`config.mk`:
```
export PLATFORM = asap7
export DESIGN_NAME = debounce_hex_rng_flat
export DESIGN_NICKNAME = d
export VERILOG_FILES = /design/src/rtl/pong_pkg.sv /design/src/rtl/debounce_hex_rng_if.sv /design/src/rtl/key_debouncer.sv /design/src/rtl/debounce_hex_rng.sv /design/src/flat_wrapper.sv
export SDC_FILE = /design/constraint.sdc
export NUM_CORES = 1
export LEC_CHECK = 0
export BUFFER_PORTS_ARGS = -buffer_cell BUFx3_ASAP7_75t_R
export CORE_AREA = 1.2 1.2 16.6 16.8
export CORNER = TC
export CTS_CLUSTER_DIAMETER = 15
export DETAILED_ROUTE_END_ITERATION = 10
export DIE_AREA = 0 0 17.8 18
export HOLD_SLACK_MARGIN = 5.0
export PLACE_DENSITY = 0.75
export SLEW_MARGIN = 5
export SYNTH_ARGS = -nofsm -noshare
export SYNTH_HDL_FRONTEND = slang
export SYNTH_SLANG_ARGS = --single-unit
```
`constraint.sdc`:
```
# times in ps, capacitances in fF
create_clock -name CLOCK_50 -period 1160 [get_ports CLOCK_50]
set_input_delay 348 -clock CLOCK_50 [delete_from_list [all_inputs] [get_ports CLOCK_50]]
set_output_delay 348 -clock CLOCK_50 [all_outputs]
set_load 2 [all_outputs]
```
`src/rtl/pong_pkg.sv`:
```
// Shared constants and helpers for the pong player-I/O block:
// LFSR feedback mask and seed, debounce length, seven-segment lookup.
package pong_pkg;

  // Galois feedback mask for x^16 + x^14 + x^13 + x^11 + 1 (right-shifting form)
  localparam logic [15:0] LFSR_MASK = 16'hB400;

  // Default LFSR seed; an all-zero state would lock the LFSR up
  localparam logic [15:0] LFSR_SEED_DEFAULT = 16'hACE1;

  // 10 ms of stable input at 50 MHz
  localparam int DEBOUNCE_CYCLES_DEFAULT = 500000;

  // Hex digit to segments {g,f,e,d,c,b,a}, active-low
  function automatic logic [6:0] seg7(input logic [3:0] value);
    logic [6:0] seg;
    case (value)
      4'h0: seg = 7'b1000000;
      4'h1: seg = 7'b1111001;
      4'h2: seg = 7'b0100100;
      4'h3: seg = 7'b0110000;
      4'h4: seg = 7'b0011001;
      4'h5: seg = 7'b0010010;
      4'h6: seg = 7'b0000010;
      4'h7: seg = 7'b1111000;
      4'h8: seg = 7'b0000000;
      4'h9: seg = 7'b0010000;
      4'hA: seg = 7'b0001000;
      4'hB: seg = 7'b0000011;
      4'hC: seg = 7'b1000110;
      4'hD: seg = 7'b0100001;
      4'hE: seg = 7'b0000110;
      default: seg = 7'b0001110;
    endcase
    return seg;
  endfunction

endpackage

```
`src/rtl/debounce_hex_rng_if.sv`:
```
// Player-I/O signal bundle: raw/debounced keys, RNG bound/value,
// score digits and their seven-segment patterns.
interface debounce_hex_rng_if;
  logic [3:0] key_raw;
  logic [3:0] key_db;
  logic [9:0] rng_limit;
  logic [9:0] rng_value;
  logic [3:0] digit0;
  logic [3:0] digit1;
  logic [3:0] digit2;
  logic [3:0] digit3;
  logic [6:0] hex0;
  logic [6:0] hex1;
  logic [6:0] hex2;
  logic [6:0] hex3;

  // Game logic side: supplies keys, bound and digits, consumes results
  modport master (
    output key_raw, rng_limit, digit0, digit1, digit2, digit3,
    input  key_db, rng_value, hex0, hex1, hex2, hex3
  );

  // Player-I/O block side
  modport slave (
    input  key_raw, rng_limit, digit0, digit1, digit2, digit3,
    output key_db, rng_value, hex0, hex1, hex2, hex3
  );
endinterface

```
`src/rtl/key_debouncer.sv`:
```
// Single push-button debouncer: two-flop synchronizer followed by a
// stability counter. The output only changes after the synchronized
// input has disagreed with it for DEBOUNCE_CYCLES consecutive cycles.
module key_debouncer
  import pong_pkg::*;
#(
  parameter int DEBOUNCE_CYCLES = DEBOUNCE_CYCLES_DEFAULT
) (
  input  logic CLOCK_50,
  input  logic rst_n,
  input  logic key_raw,
  output logic key_db
);

  localparam int CNT_W = (DEBOUNCE_CYCLES > 1) ? $clog2(DEBOUNCE_CYCLES) : 1;
  localparam logic [CNT_W-1:0] CNT_LAST = CNT_W'(DEBOUNCE_CYCLES - 1);

  logic             sync1_reg;
  logic             sync2_reg;
  logic             db_reg;
  logic             db_next;
  logic [CNT_W-1:0] cnt_reg;
  logic [CNT_W-1:0] cnt_next;

  // Synchronizer, counter and debounced state; keys idle released (1)
  always_ff @(posedge CLOCK_50 or negedge rst_n) begin
    if (!rst_n) begin
      sync1_reg <= 1'b1;
      sync2_reg <= 1'b1;
      db_reg    <= 1'b1;
      cnt_reg   <= '0;
    end else begin
      sync1_reg <= key_raw;
      sync2_reg <= sync1_reg;
      db_reg    <= db_next;
      cnt_reg   <= cnt_next;
    end
  end

  // Count disagreeing cycles; any agreeing cycle restarts the count
  always_comb begin
    cnt_next = '0;
    db_next  = db_reg;
    if (sync2_reg != db_reg) begin
      if (cnt_reg == CNT_LAST) begin
        db_next = sync2_reg;
      end else begin
        cnt_next = cnt_reg + 1'b1;
      end
    end
  end

  assign key_db = db_reg;

endmodule

```
`src/rtl/debounce_hex_rng.sv`:
```
// Player-I/O support block for pong: four key debouncers, a bounded
// pseudo-random generator for serves, and four seven-segment decoders.
module debounce_hex_rng
  import pong_pkg::*;
#(
  parameter int          DEBOUNCE_CYCLES = DEBOUNCE_CYCLES_DEFAULT,
  parameter logic [15:0] LFSR_SEED       = LFSR_SEED_DEFAULT  // must be nonzero
) (
  input  logic               CLOCK_50,
  input  logic               rst_n,
  debounce_hex_rng_if.slave  io
);

  logic [3:0]  key_db_bits;
  logic [15:0] lfsr_reg;
  logic [15:0] lfsr_next;
  logic [9:0]  rng_value_reg;
  logic [9:0]  rng_value_next;

  // One independent debouncer per key
  generate
    for (genvar gi = 0; gi < 4; gi++) begin : g_key
      key_debouncer #(
        .DEBOUNCE_CYCLES (DEBOUNCE_CYCLES)
      ) u_key_debouncer (
        .CLOCK_50 (CLOCK_50),
        .rst_n    (rst_n),
        .key_raw  (io.key_raw[gi]),
        .key_db   (key_db_bits[gi])
      );
    end
  endgenerate

  assign io.key_db = key_db_bits;

  // Galois LFSR step and scaling of its low 10 bits into 0..rng_limit-1;
  // the scaled value is (x * limit) / 1024, so it stays below limit
  always_comb begin
    lfsr_next = {1'b0, lfsr_reg[15:1]};
    if (lfsr_reg[0]) begin
      lfsr_next = lfsr_next ^ LFSR_MASK;
    end
    rng_value_next = 10'((20'(lfsr_reg[9:0]) * 20'(io.rng_limit)) >> 10);
  end

  // LFSR free-runs every cycle; rng_value lags the LFSR by one cycle
  always_ff @(posedge CLOCK_50 or negedge rst_n) begin
    if (!rst_n) begin
      lfsr_reg      <= LFSR_SEED;
      rng_value_reg <= '0;
    end else begin
      lfsr_reg      <= lfsr_next;
      rng_value_reg <= rng_value_next;
    end
  end

  assign io.rng_value = rng_value_reg;

  // Score digits decode straight through, independent of reset
  assign io.hex0 = seg7(io.digit0);
  assign io.hex1 = seg7(io.digit1);
  assign io.hex2 = seg7(io.digit2);
  assign io.hex3 = seg7(io.digit3);

endmodule

```
`src/flat_wrapper.sv`:
```
// flat-port wrapper written by rule: the top's interface ports become plain ports
module debounce_hex_rng_flat import pong_pkg::*;
#(
  parameter int          DEBOUNCE_CYCLES = DEBOUNCE_CYCLES_DEFAULT,
  parameter logic [15:0] LFSR_SEED       = LFSR_SEED_DEFAULT                    
)
  (CLOCK_50, rst_n, io_key_raw, io_rng_limit, io_digit0, io_digit1, io_digit2, io_digit3, io_key_db, io_rng_value, io_hex0, io_hex1, io_hex2, io_hex3);
  debounce_hex_rng_if io_i ();
  input  logic CLOCK_50;
  input  logic rst_n;
  input wire logic [$bits(io_i.key_raw)-1:0] io_key_raw;
  input wire logic [$bits(io_i.rng_limit)-1:0] io_rng_limit;
  input wire logic [$bits(io_i.digit0)-1:0] io_digit0;
  input wire logic [$bits(io_i.digit1)-1:0] io_digit1;
  input wire logic [$bits(io_i.digit2)-1:0] io_digit2;
  input wire logic [$bits(io_i.digit3)-1:0] io_digit3;
  output wire logic [$bits(io_i.key_db)-1:0] io_key_db;
  output wire logic [$bits(io_i.rng_value)-1:0] io_rng_value;
  output wire logic [$bits(io_i.hex0)-1:0] io_hex0;
  output wire logic [$bits(io_i.hex1)-1:0] io_hex1;
  output wire logic [$bits(io_i.hex2)-1:0] io_hex2;
  output wire logic [$bits(io_i.hex3)-1:0] io_hex3;
  assign io_i.key_raw = io_key_raw;
  assign io_i.rng_limit = io_rng_limit;
  assign io_i.digit0 = io_digit0;
  assign io_i.digit1 = io_digit1;
  assign io_i.digit2 = io_digit2;
  assign io_i.digit3 = io_digit3;
  assign io_key_db = io_i.key_db;
  assign io_rng_value = io_i.rng_value;
  assign io_hex0 = io_i.hex0;
  assign io_hex1 = io_i.hex1;
  assign io_hex2 = io_i.hex2;
  assign io_hex3 = io_i.hex3;
  debounce_hex_rng #(.DEBOUNCE_CYCLES(DEBOUNCE_CYCLES), .LFSR_SEED(LFSR_SEED)) u_core (.CLOCK_50(CLOCK_50), .rst_n(rst_n), .io(io_i));
endmodule
```
==> run summary, run 1 <==
Status: finished clean
Global-route wire length before repair: 3610 um
Worst slew pin tran: 212 ps
Critical path required time: 1229 ps
Worst skew pair latency: 84 ps
Synth warn: 1
GRT M2 Usage: 0.191
Die height: 18 um
# DRC: 0
Unrepaired setup endpoints after global routing: no
Combinational share of power: 0.126
Post-CTS setup buffers: 0
Final ANT Viol Nets: 0
IO Port Bufs: 73
Avg WL per Cell: 1.63 um
Internal: 156 uW
CTS tree: done
Setup crit start kind: primary input
Synthesized area: 128 um^2
Clock buffer count from CTS: 17
Clock period minus final worst setup slack: 907 ps
Hold_sp: u_core.g_key[3].u_key_debouncer.sync1_reg$_DFF_PN1_
End of the worst hold path: u_core.g_key[3].u_key_debouncer.sync2_reg$_DFF_PN1_
Hold WC Path Type: flip-flop to flip-flop
Slew HR: 0.337
Clock root buffer: BUFx4
Clock Power Share: 0.570
ANT cells: 0
Gate Count Post-Synth: 990
# rows: 57
Post-synthesis sequential area ratio: 0.337
Crit Path Class: primary input to flip-flop
R2R depth: 19
Via count: 8536
1st-pass router iterations: 3
# Max-Cap Violations: 0
WP data arrival: 976 ps
H-tree Lvls: 4
# setup viols final: 0
Gr busiest metal: M2
Place WS: 173 ps
M4 GRT Util: 0.0227
Fin. Hold Viols: 0
DR iter-0 viols: 288
# clock sinks: 114
Share of layout cells above drive strength 1: 0.333
GP Congestion: 0.534
Worst reg2reg startpoint: u_core.lfsr_reg[2]$_DFF_PN0_
Synth cell types: 31
Initial Util: 0.544
Worst reg-to-reg setup slack: 397 ps
Static leakage: 125 nW
Worst Setup End Kind: flip-flop
DR vias/cell: 6.65
WL final: 2090 um
Share of power burned in registers: 0.303
Ports: 74
Die W: 17.8 um
M3 usage: 0.171
Final setup margin: 253 ps
Hold depth: 1
Switch share: 0.318
Number of global-route vias before repair: 8047
Clock Skew: 6.16 ps
Yosys reg bits: 114
Fill cell count: 1259
Final HPWL DP: 1640 um
PwrDens: 1570 nW/um^2
Largest net degree at the start of global routing: 60
Worst vdd ir: 0.937 mV
Grt total ovfl: 0
Reg-to-Reg End: u_core.io.rng_value[5]$_DFF_PN0_
Setup TNS: 0 ps
Final Max Tran Viols: 0
Area added between synthesis and finish: 13.5%
Net Switching: 72.8 uW
Fmax: 1.10 GHz
Core footprint: 236 um^2
Hold-fix buffers, CTS: 0
Final period utilization: 0.782
Peak fanout along the critical path: 12
Max reg flops: 76
GR Util All Layers: 0.0822
Post_cts resized: 0
CTS Buffer Depth: 2
Clock slew at reported path FFs: 15 ps
Avg Inst Size Synth: 0.130 um^2
Die area: 320 um^2
Post-layout net count: 1243
## synthesized netlist by cell type (all sizes together)
| library cell | n | area share |
|---|---|---|
| XOR2 | 31 | 0.039 |
| OA31 | 1 | 0.0017 |
| AO22 | 8 | 0.0082 |
| BUF | 40 | 0.023 |
| NOR2 | 25 | 0.017 |
| OA21 | 19 | 0.015 |
| FA | 55 | 0.088 |
| OR4 | 12 | 0.0095 |
| AO211 | 1 | 0.0018 |
| AND3 | 82 | 0.056 |
| INV | 151 | 0.051 |
| AND4 | 16 | 0.013 |
| OR3 | 35 | 0.024 |
| AO221 | 2 | 0.0023 |
| DFFASRHQN | 114 | 0.34 |
| XNOR2 | 40 | 0.050 |
| AND2 | 120 | 0.083 |
| AO21 | 52 | 0.035 |
| OAI21 | 14 | 0.013 |
| TIEHI | 1 | 0.00034 |
| AOI21 | 7 | 0.0064 |
| OAI22 | 2 | 0.0023 |
| AND5 | 1 | 0.00091 |
| OR2 | 38 | 0.026 |
| OR5 | 10 | 0.0091 |
| NAND2 | 74 | 0.050 |
| AO32 | 5 | 0.0045 |
| OA211 | 15 | 0.014 |
| MAJ | 19 | 0.019 |
## per-layer routing
layer,part of all wire,up-vias,wire length [um]
M1,-,3291,-
M2,0.38,4802,794
M3,0.52,389,1080
M4,0.083,54,173
M5,0.018,0,38
M6,0,0,0
M7,0,-,0
## area by class of cell
type	instances	area [um^2]	area share
tap	114	3.32	0.0228
sequential	114	43.2	0.297
multi-input combinational	684	75.5	0.518
clock buffer	20	3.95	0.0271
clock inverter	12	1.57	0.0108
inverter	151	6.60	0.0453
tie	114	4.99	0.0342
timing repair buffer	74	6.47	0.0444
## cell families after synthesis
kind of cell	after synthesis	share of synthesized area
buffers and inverters	191	0.0742
other	1	0.000341
DFF	114	0.337
and+or+nand+nor	413	0.289
adders and majority gates	74	0.107
AOI/OAI and AO/OA	126	0.104
xor gates and xnor gates	71	0.0889
## power groups by stage
stage / clock, mW / combinational (mW) / sequential [mW]
finish: 0.131 / 0.0289 / 0.0696
global route: 0.137 / 0.0307 / 0.0696
CTS: 0.132 / 0.0290 / 0.0696
detailed placement: 0 / 0.0289 / 0.0711
global placement: 0 / 0.0288 / 0.0711
floorplan: 0 / 0.0194 / 0.0709
## how the worst max path moves through the flow
stage                     from  cells past startpoint  slack (ps)                               end
6_report       io_rng_limit[8]                     19         253  u_core.io.rng_value[5]$_DFF_PN0_
5_1_grt        io_rng_limit[7]                     19         225  u_core.io.rng_value[5]$_DFF_PN0_
4_1_cts        io_rng_limit[8]                     19         252  u_core.io.rng_value[5]$_DFF_PN0_
3_5_place_dp   io_rng_limit[8]                     19         173  u_core.io.rng_value[5]$_DFF_PN0_
3_3_place_gp   io_rng_limit[8]                     19         183  u_core.io.rng_value[5]$_DFF_PN0_
2_1_floorplan  io_rng_limit[8]                     19         205  u_core.io.rng_value[5]$_DFF_PN0_
## placed cells by master (no fill, tap or decap), types with 25 or more instances in the layout
cell type	count
OR3x1	35
XNOR2x2	39
OR2x2	38
BUFx3	74
AO21x1	52
NAND2x1	74
INVx1	151
AND2x2	117
TIEHIx1	114
XOR2x2	31
FAx1	55
AND3x1	82
NOR2x1	25
DFFASRHQNx1	114
## worst max-delay path: stages
cell,delay (ps)
BUFx3,22
AND2x2,28
XNOR2x2,30
XNOR2x2,37
FAx1,40
INVx1,20
FAx1,46
INVx1,21
FAx1,53
INVx1,19
FAx1,77
XOR2x2,39
NAND2x1,19
OA21x2,29
MAJx2,25
INVx1,15
OA21x2,31
OR4x1,38
OA211x2,36
## through the flow
step | power, mW | util | area, um^2 | hold WS (ps) | std cells
floorplan | 0.0904 | - | 133 | 46.6 | 1103
global placement | 0.0999 | 0.594 | 140 | 46.9 | 1251
detailed placement | 0.100 | 0.594 | 140 | 47.1 | 1251
CTS | 0.231 | 0.617 | 146 | 42.5 | 1283
global route | 0.237 | 0.617 | 146 | 42.6 | 1283
finish | 0.229 | 0.617 | 146 | 41.2 | 1283
(Power assumes the default switching activity.)
==> run 2, diff against run 1 <==
- ABC_AREA: not set -> 1
- CORE_AREA: 1.2 1.2 16.6 16.8 -> 1.2 1.2 17 17.2
- DIE_AREA: 0 0 17.8 18 -> 0 0 18.2 18.4
- PLACE_DENSITY: 0.75 -> 0.78
- clock period: 1160 -> 780 ps (I/O delays scaled with it)
==> run summary, run 2 <==
Status: finished clean
Critical path required time: 838 ps
Worst reg2reg startpoint: u_core.lfsr_reg[6]$_DFF_PN1_
Most common cell after layout, fill and taps aside: INVx1
Unrepaired setup endpoints after global routing: yes
CTS tree: done
Fmax: 1.31 GHz
Static leakage: 142 nW
Hold_sp: u_core.g_key[2].u_key_debouncer.sync1_reg$_DFF_PN1_
Grt total ovfl: 0
GP Congestion: 0.565
Clock Skew: 7.03 ps
Clock root buffer: BUFx4
DR iter-0 viols: 244
Max reg flops: 76
Fill cell count: 1291
Clock slew at reported path FFs: 15 ps
Ports: 74
Global-route wire length before repair: 3960 um
Die W: 18.2 um
Post-route M2 wirelength: 797 um
Core footprint: 246 um^2
Largest family of logic cells by synthesized area: simple AND/OR/NAND/NOR gates
Family with the most delay on the worst path: adder cells
Worst skew pair latency: 84 ps
# Max-Cap Violations: 0
Avg Inst Size Synth: 0.125 um^2
Simple-Gate Fraction of Synth Area: 0.300
End of the worst hold path: u_core.g_key[2].u_key_debouncer.sync2_reg$_DFF_PN1_
Post-synthesis sequential area ratio: 0.320
Hold slack: 41.7 ps
Via count: 9269
Hold WC Path Type: flip-flop to flip-flop
Leading post-synthesis cells by cell area: DFFASRHQNx1 32%, NOR2x1 10%, FAx1 8.3%
Area added between synthesis and finish: 21.7%
DR vias/cell: 6.27
Final ANT Viol Nets: 0
Gate Count Post-Synth: 1077
Final setup margin: 18.9 ps
Power, Total: 347 uW
Multi-input logic area: 79.6 um^2
Worst Setup End Kind: flip-flop
Slew HR: 0.403
Peak fanout along the critical path: 4
Post-synth top flop: DFFASRHQNx1
Most frequent cells in the layout: 224 x INVx1, 149 x BUFx3, 140 x NOR2x1
Final Max Tran Viols: 0
WL M4: 192 um
# setup viols final: 0
CP dominant cell by count: FAx1
Share of layout cells above drive strength 1: 0.291
WL final: 2300 um
CTS Buffer Depth: 2
Yosys reg bits: 114
IO Port Bufs: 73
Clock buffer count from CTS: 17
Leading area contributor after synthesis: DFFASRHQNx1
Synthesized area: 135 um^2
Fin. Hold Viols: 0
Initial Util: 0.549
R2R depth: 19
Critical-path cell list: BUFx6f, INVx8, NOR2x2, XOR2x2, AO32x1, FAx1, INVx1, FAx1, INVx1, FAx1, INVx1, FAx1, BUFx3, AO22x2, OR4x1, AO21x1, BUFx6f, NOR2x2, OAI21x1, OAI21x1, XOR2x2
Place WS: -65.8 ps
Hold depth: 1
Post-synthesis adder-cell area fraction: 0.0841
Slowest cell delay on critical path: 65 ps
Synth cell count leaders: 229 x INVx1, 157 x NOR2x1, 114 x DFFASRHQNx1, 75 x NAND2x1, 72 x AND3x1
Post-layout net count: 1437
PwrDens: 2110 nW/um^2
GR Util All Layers: 0.0876
Yosys top cell area share: 0.320
WP buf/inv: 7
Worst slew pin tran: 191 ps
Post-synth ARST share: 1.00
H-tree Lvls: 4
Die area: 335 um^2
Largest net degree at the start of global routing: 55
Number of global-route vias before repair: 9034
1st-pass router iterations: 4
Setup crit start kind: primary input
Most frequent cell after synthesis: INVx1
Worst reg-to-reg setup slack: 59 ps
XOR/XNOR share of the synthesized area: 0.0733
Final HPWL DP: 1910 um
Synth warn: 1
Hold-fix buffers, CTS: 0
Clock period minus final worst setup slack: 761 ps
Reg-to-Reg End: u_core.io.rng_value[7]$_DFF_PN0_
Crit Path Class: primary input to flip-flop
# clock sinks: 114
ANT cells: 0
Final period utilization: 0.976
Avg WL per Cell: 1.55 um
Sequential cell area: 43.2 um^2
WP data arrival: 819 ps
# DRC: 0
Die height: 18.4 um
CP max-delay cell: FAx1
Post-synthesis compound-gate area fraction: 0.124
# rows: 58
Synth cell types: 44
Worst vdd ir: 2.10 mV
M3 wire length: 1260 um
-- run 2: cell count changes after synthesis, sizes merged, moves of 11 or more --
cell / change
NOR2: +149
MAJ: -18
XOR2: +25
OR3: -24
BUF: -21
AO32: +15
INV: +90
XNOR2: -35
AOI21: +14
NAND2: +16
OA211: -11
OR2: -35
AND2: -73
-- run 2: what timing repair did --
action | CTS | global route
setup buffers | 0 | 4
setup endpoints to repair | 0 | 5
endpoints found under the hold margin | 0 | 0
gates resized for setup | 0 | 18
-- run 2: report_power, final --
group	switching, mW	internal, mW
sequential	0.00161	0.101
combinational	0.0294	0.0211
clock	0.0880	0.106
-- run 2: worst max path at each step --
stage,start,endpoint,slack (ps),depth (start not counted)
floorplan,io_rng_limit[3],u_core.io.rng_value[9]$_DFF_PN0_,-16,19
global placement,io_rng_limit[8],u_core.io.rng_value[9]$_DFF_PN0_,-52,20
detailed placement,io_rng_limit[5],u_core.io.rng_value[9]$_DFF_PN0_,-66,21
CTS,io_rng_limit[5],u_core.io.rng_value[7]$_DFF_PN0_,9,22
global route,io_rng_limit[2],u_core.io.rng_value[7]$_DFF_PN0_,-7,22
finish,io_rng_limit[6],u_core.io.rng_value[7]$_DFF_PN0_,19,21
-- run 2: cells by family (layout without fill, tap and decap cells) --
| logic type | after synthesis | count (layout) |
|---|---|---|
| AO/OA/AOI/OAI | 159 | 159 |
| XOR/XNOR | 61 | 61 |
| adder cells (fa/ha/maj) | 56 | 56 |
| buffers and inverters | 260 | 433 |
| flip-flops | 114 | 114 |
| other | 1 | 114 |
| AND/OR/NAND/NOR | 426 | 426 |
-- run 2: area by class of cell --
type	instances	share of cell area
clock buffers	18	0.0217
clock inverters	14	0.0141
inverters	241	0.0766
multi-input cells	702	0.484
flip-flops and latches	114	0.263
well taps	116	0.0206
tie cells	114	0.0303
repair buffers	160	0.0896
-- run 2: worst reg2reg max path, delay by kind of cell (launching register included) --
kind                     cells  stage delay (ps)
AO/OA/AOI/OAI                4               87
XOR/XNOR                     1               25
adder cells (fa/ha/maj)      5              248
buffers and inverters        6              137
flip-flops                   1              117
AND/OR/NAND/NOR              3               88
-- run 2: layer usage --
layer	vias to the layer above	share of wire	GRT usage
M7	-	0	0
M6	0	0	0
M5	0	0.021	0.0165
M4	57	0.084	0.0234
M3	434	0.55	0.194
M2	5126	0.35	0.191
M1	3652	-	-
-- run 2: stage by stage --
stage	instance area (um^2)	setup TNS, ps	utilization	instances
3_5_place_dp	158	-421	0.642	1443
2_1_floorplan	143	-18.7	-	1190
4_1_cts	164	0	0.666	1475
6_report	164	0	0.668	1479
5_1_grt	164	-9.95	0.668	1479
3_3_place_gp	158	-332	0.642	1443
==> run 3, diff against run 2 <==
- CTS_BUF_LIST: not set -> BUFx8_ASAP7_75t_R
==> run summary, run 3 (synthesis results as in run 2) <==
Status: finished clean
Largest net degree at the start of global routing: 55
Static leakage: 142 nW
Slowest cell delay on critical path: 61 ps
Clock slew at reported path FFs: 16 ps
ANT cells: 0
Hold_sp: u_core.g_key[2].u_key_debouncer.sync1_reg$_DFF_PN1_
Worst slew pin tran: 195 ps
Place WS: -65.8 ps
Final Max Tran Viols: 0
GP Congestion: 0.565
Final setup margin: 10.4 ps
Final HPWL DP: 1910 um
Die W: 18.2 um
H-tree Lvls: 4
Die height: 18.4 um
Die area: 335 um^2
Avg WL per Cell: 1.56 um
Fill cell count: 1285
# DRC: 0
Setup TNS: 0 ps
DR vias/cell: 6.26
Number of global-route vias before repair: 8995
PwrDens: 1960 nW/um^2
# setup viols final: 0
Worst skew pair latency: 64 ps
IO Port Bufs: 73
Hold slack: 42.7 ps
Critical path required time: 822 ps
CTS Buffer Depth: 2
Max reg flops: 76
R2R depth: 20
Hold depth: 1
Clock Skew: 5.31 ps
Critical-path cell list: BUFx3, CKINVDCx16, NOR2x2, XOR2x2, XOR2x2, FAx1, INVx1, FAx1, INVx1, FAx1, INVx1, FAx1, XOR2x2, INVx1, OR4x1, AO21x1, BUFx6f, NOR2x2, OAI21x1, OAI21x1, XOR2x2
Clock root buffer: BUFx8
Ports: 74
End of the worst hold path: u_core.g_key[2].u_key_debouncer.sync2_reg$_DFF_PN1_
Clock period minus final worst setup slack: 770 ps
CP max-delay cell: FAx1
Core footprint: 246 um^2
Placed insts: 1443
Grt total ovfl: 0
Setup crit start kind: primary input
DR iter-0 viols: 211
Clock buffer count from CTS: 17
Worst reg2reg startpoint: u_core.lfsr_reg[6]$_DFF_PN1_
GR Util All Layers: 0.0876
Post-layout net count: 1441
Fin. Hold Viols: 0
Worst reg-to-reg setup slack: 73 ps
Peak fanout along the critical path: 2
Reg-to-Reg End: u_core.io.rng_value[7]$_DFF_PN0_
Most frequent cells in the layout: 223 x INVx1, 151 x BUFx3, 138 x NOR2x1
WL final: 2310 um
Post-layout util: 0.669
WP data arrival: 812 ps
Area added between synthesis and finish: 21.9%
Fmax: 1.30 GHz
Design area: 165 um^2
Slew HR: 0.389
1st-pass router iterations: 4
Worst Setup End Kind: flip-flop
Final ANT Viol Nets: 0
Share of layout cells above drive strength 1: 0.296
Worst vdd ir: 1.38 mV
Crit Path Class: primary input to flip-flop
Most common cell after layout, fill and taps aside: INVx1
Dpl cell area: 158 um^2
Global-route wire length before repair: 3950 um
Initial Util: 0.549
CTS tree: done
Unrepaired setup endpoints after global routing: yes
Hold WC Path Type: flip-flop to flip-flop
Final period utilization: 0.987
# Max-Cap Violations: 0
Power, Total: 323 uW
Non-filler cells, final: 1483
# rows: 58
# clock sinks: 114
Via count: 9289
[run 3: routing by layer]
layer / share of wire / wire length (um) / GRT usage / vias to the layer above
M4: 0.080 / 185 / 0.0238 / 62
M5: 0.021 / 49 / 0.0165 / 0
M1: - / - / - / 3663
M6: 0 / 0 / 0 / 0
M3: 0.55 / 1270 / 0.193 / 432
M2: 0.35 / 802 / 0.191 / 5132
M7: 0 / 0 / 0 / -
[run 3: what timing repair did]
item                       CTS  global route
setup buffers                3             5
resized for setup            6            19
pin swaps                   12            25
cloned                       0             0
hold buffers                 0             0
setup endpoints to repair    4             7
[run 3: worst max-delay path: cells and delay by family]
family | cells | cell delay [ps]
adders and majority gates | 4 | 192
AOI/OAI and AO/OA | 3 | 59
xor gates and xnor gates | 4 | 140
buffers and inverters | 7 | 121
and+or+nand+nor | 3 | 62
[run 3: worst max path at each step]
stage                     from                          endpoint  cells past startpoint
2_1_floorplan  io_rng_limit[3]  u_core.io.rng_value[9]$_DFF_PN0_                     19
6_report       io_rng_limit[8]  u_core.io.rng_value[7]$_DFF_PN0_                     21
3_5_place_dp   io_rng_limit[5]  u_core.io.rng_value[9]$_DFF_PN0_                     21
4_1_cts        io_rng_limit[5]  u_core.io.rng_value[7]$_DFF_PN0_                     23
5_1_grt        io_rng_limit[8]  u_core.io.rng_value[7]$_DFF_PN0_                     22
3_3_place_gp   io_rng_limit[8]  u_core.io.rng_value[9]$_DFF_PN0_                     20
[run 3: area by class of cell]
cell class,instances,area (um^2),share of cell area
Clock buffer,17,2.97,0.0181
Sequential cell,114,43.2,0.263
Inverter,241,12.6,0.0766
Clock inverter,15,2.38,0.0144
Tap cell,116,3.38,0.0206
Tie cell,114,4.99,0.0303
Timing Repair Buffer,164,15.3,0.0930
Multi-Input combinational cell,702,79.7,0.484
[run 3: power breakdown]
group          switching, mW  internal (mW)
Clock                 0.0848         0.0855
Combinational         0.0294         0.0213
Sequential           0.00161          0.100
Total                  0.116          0.207
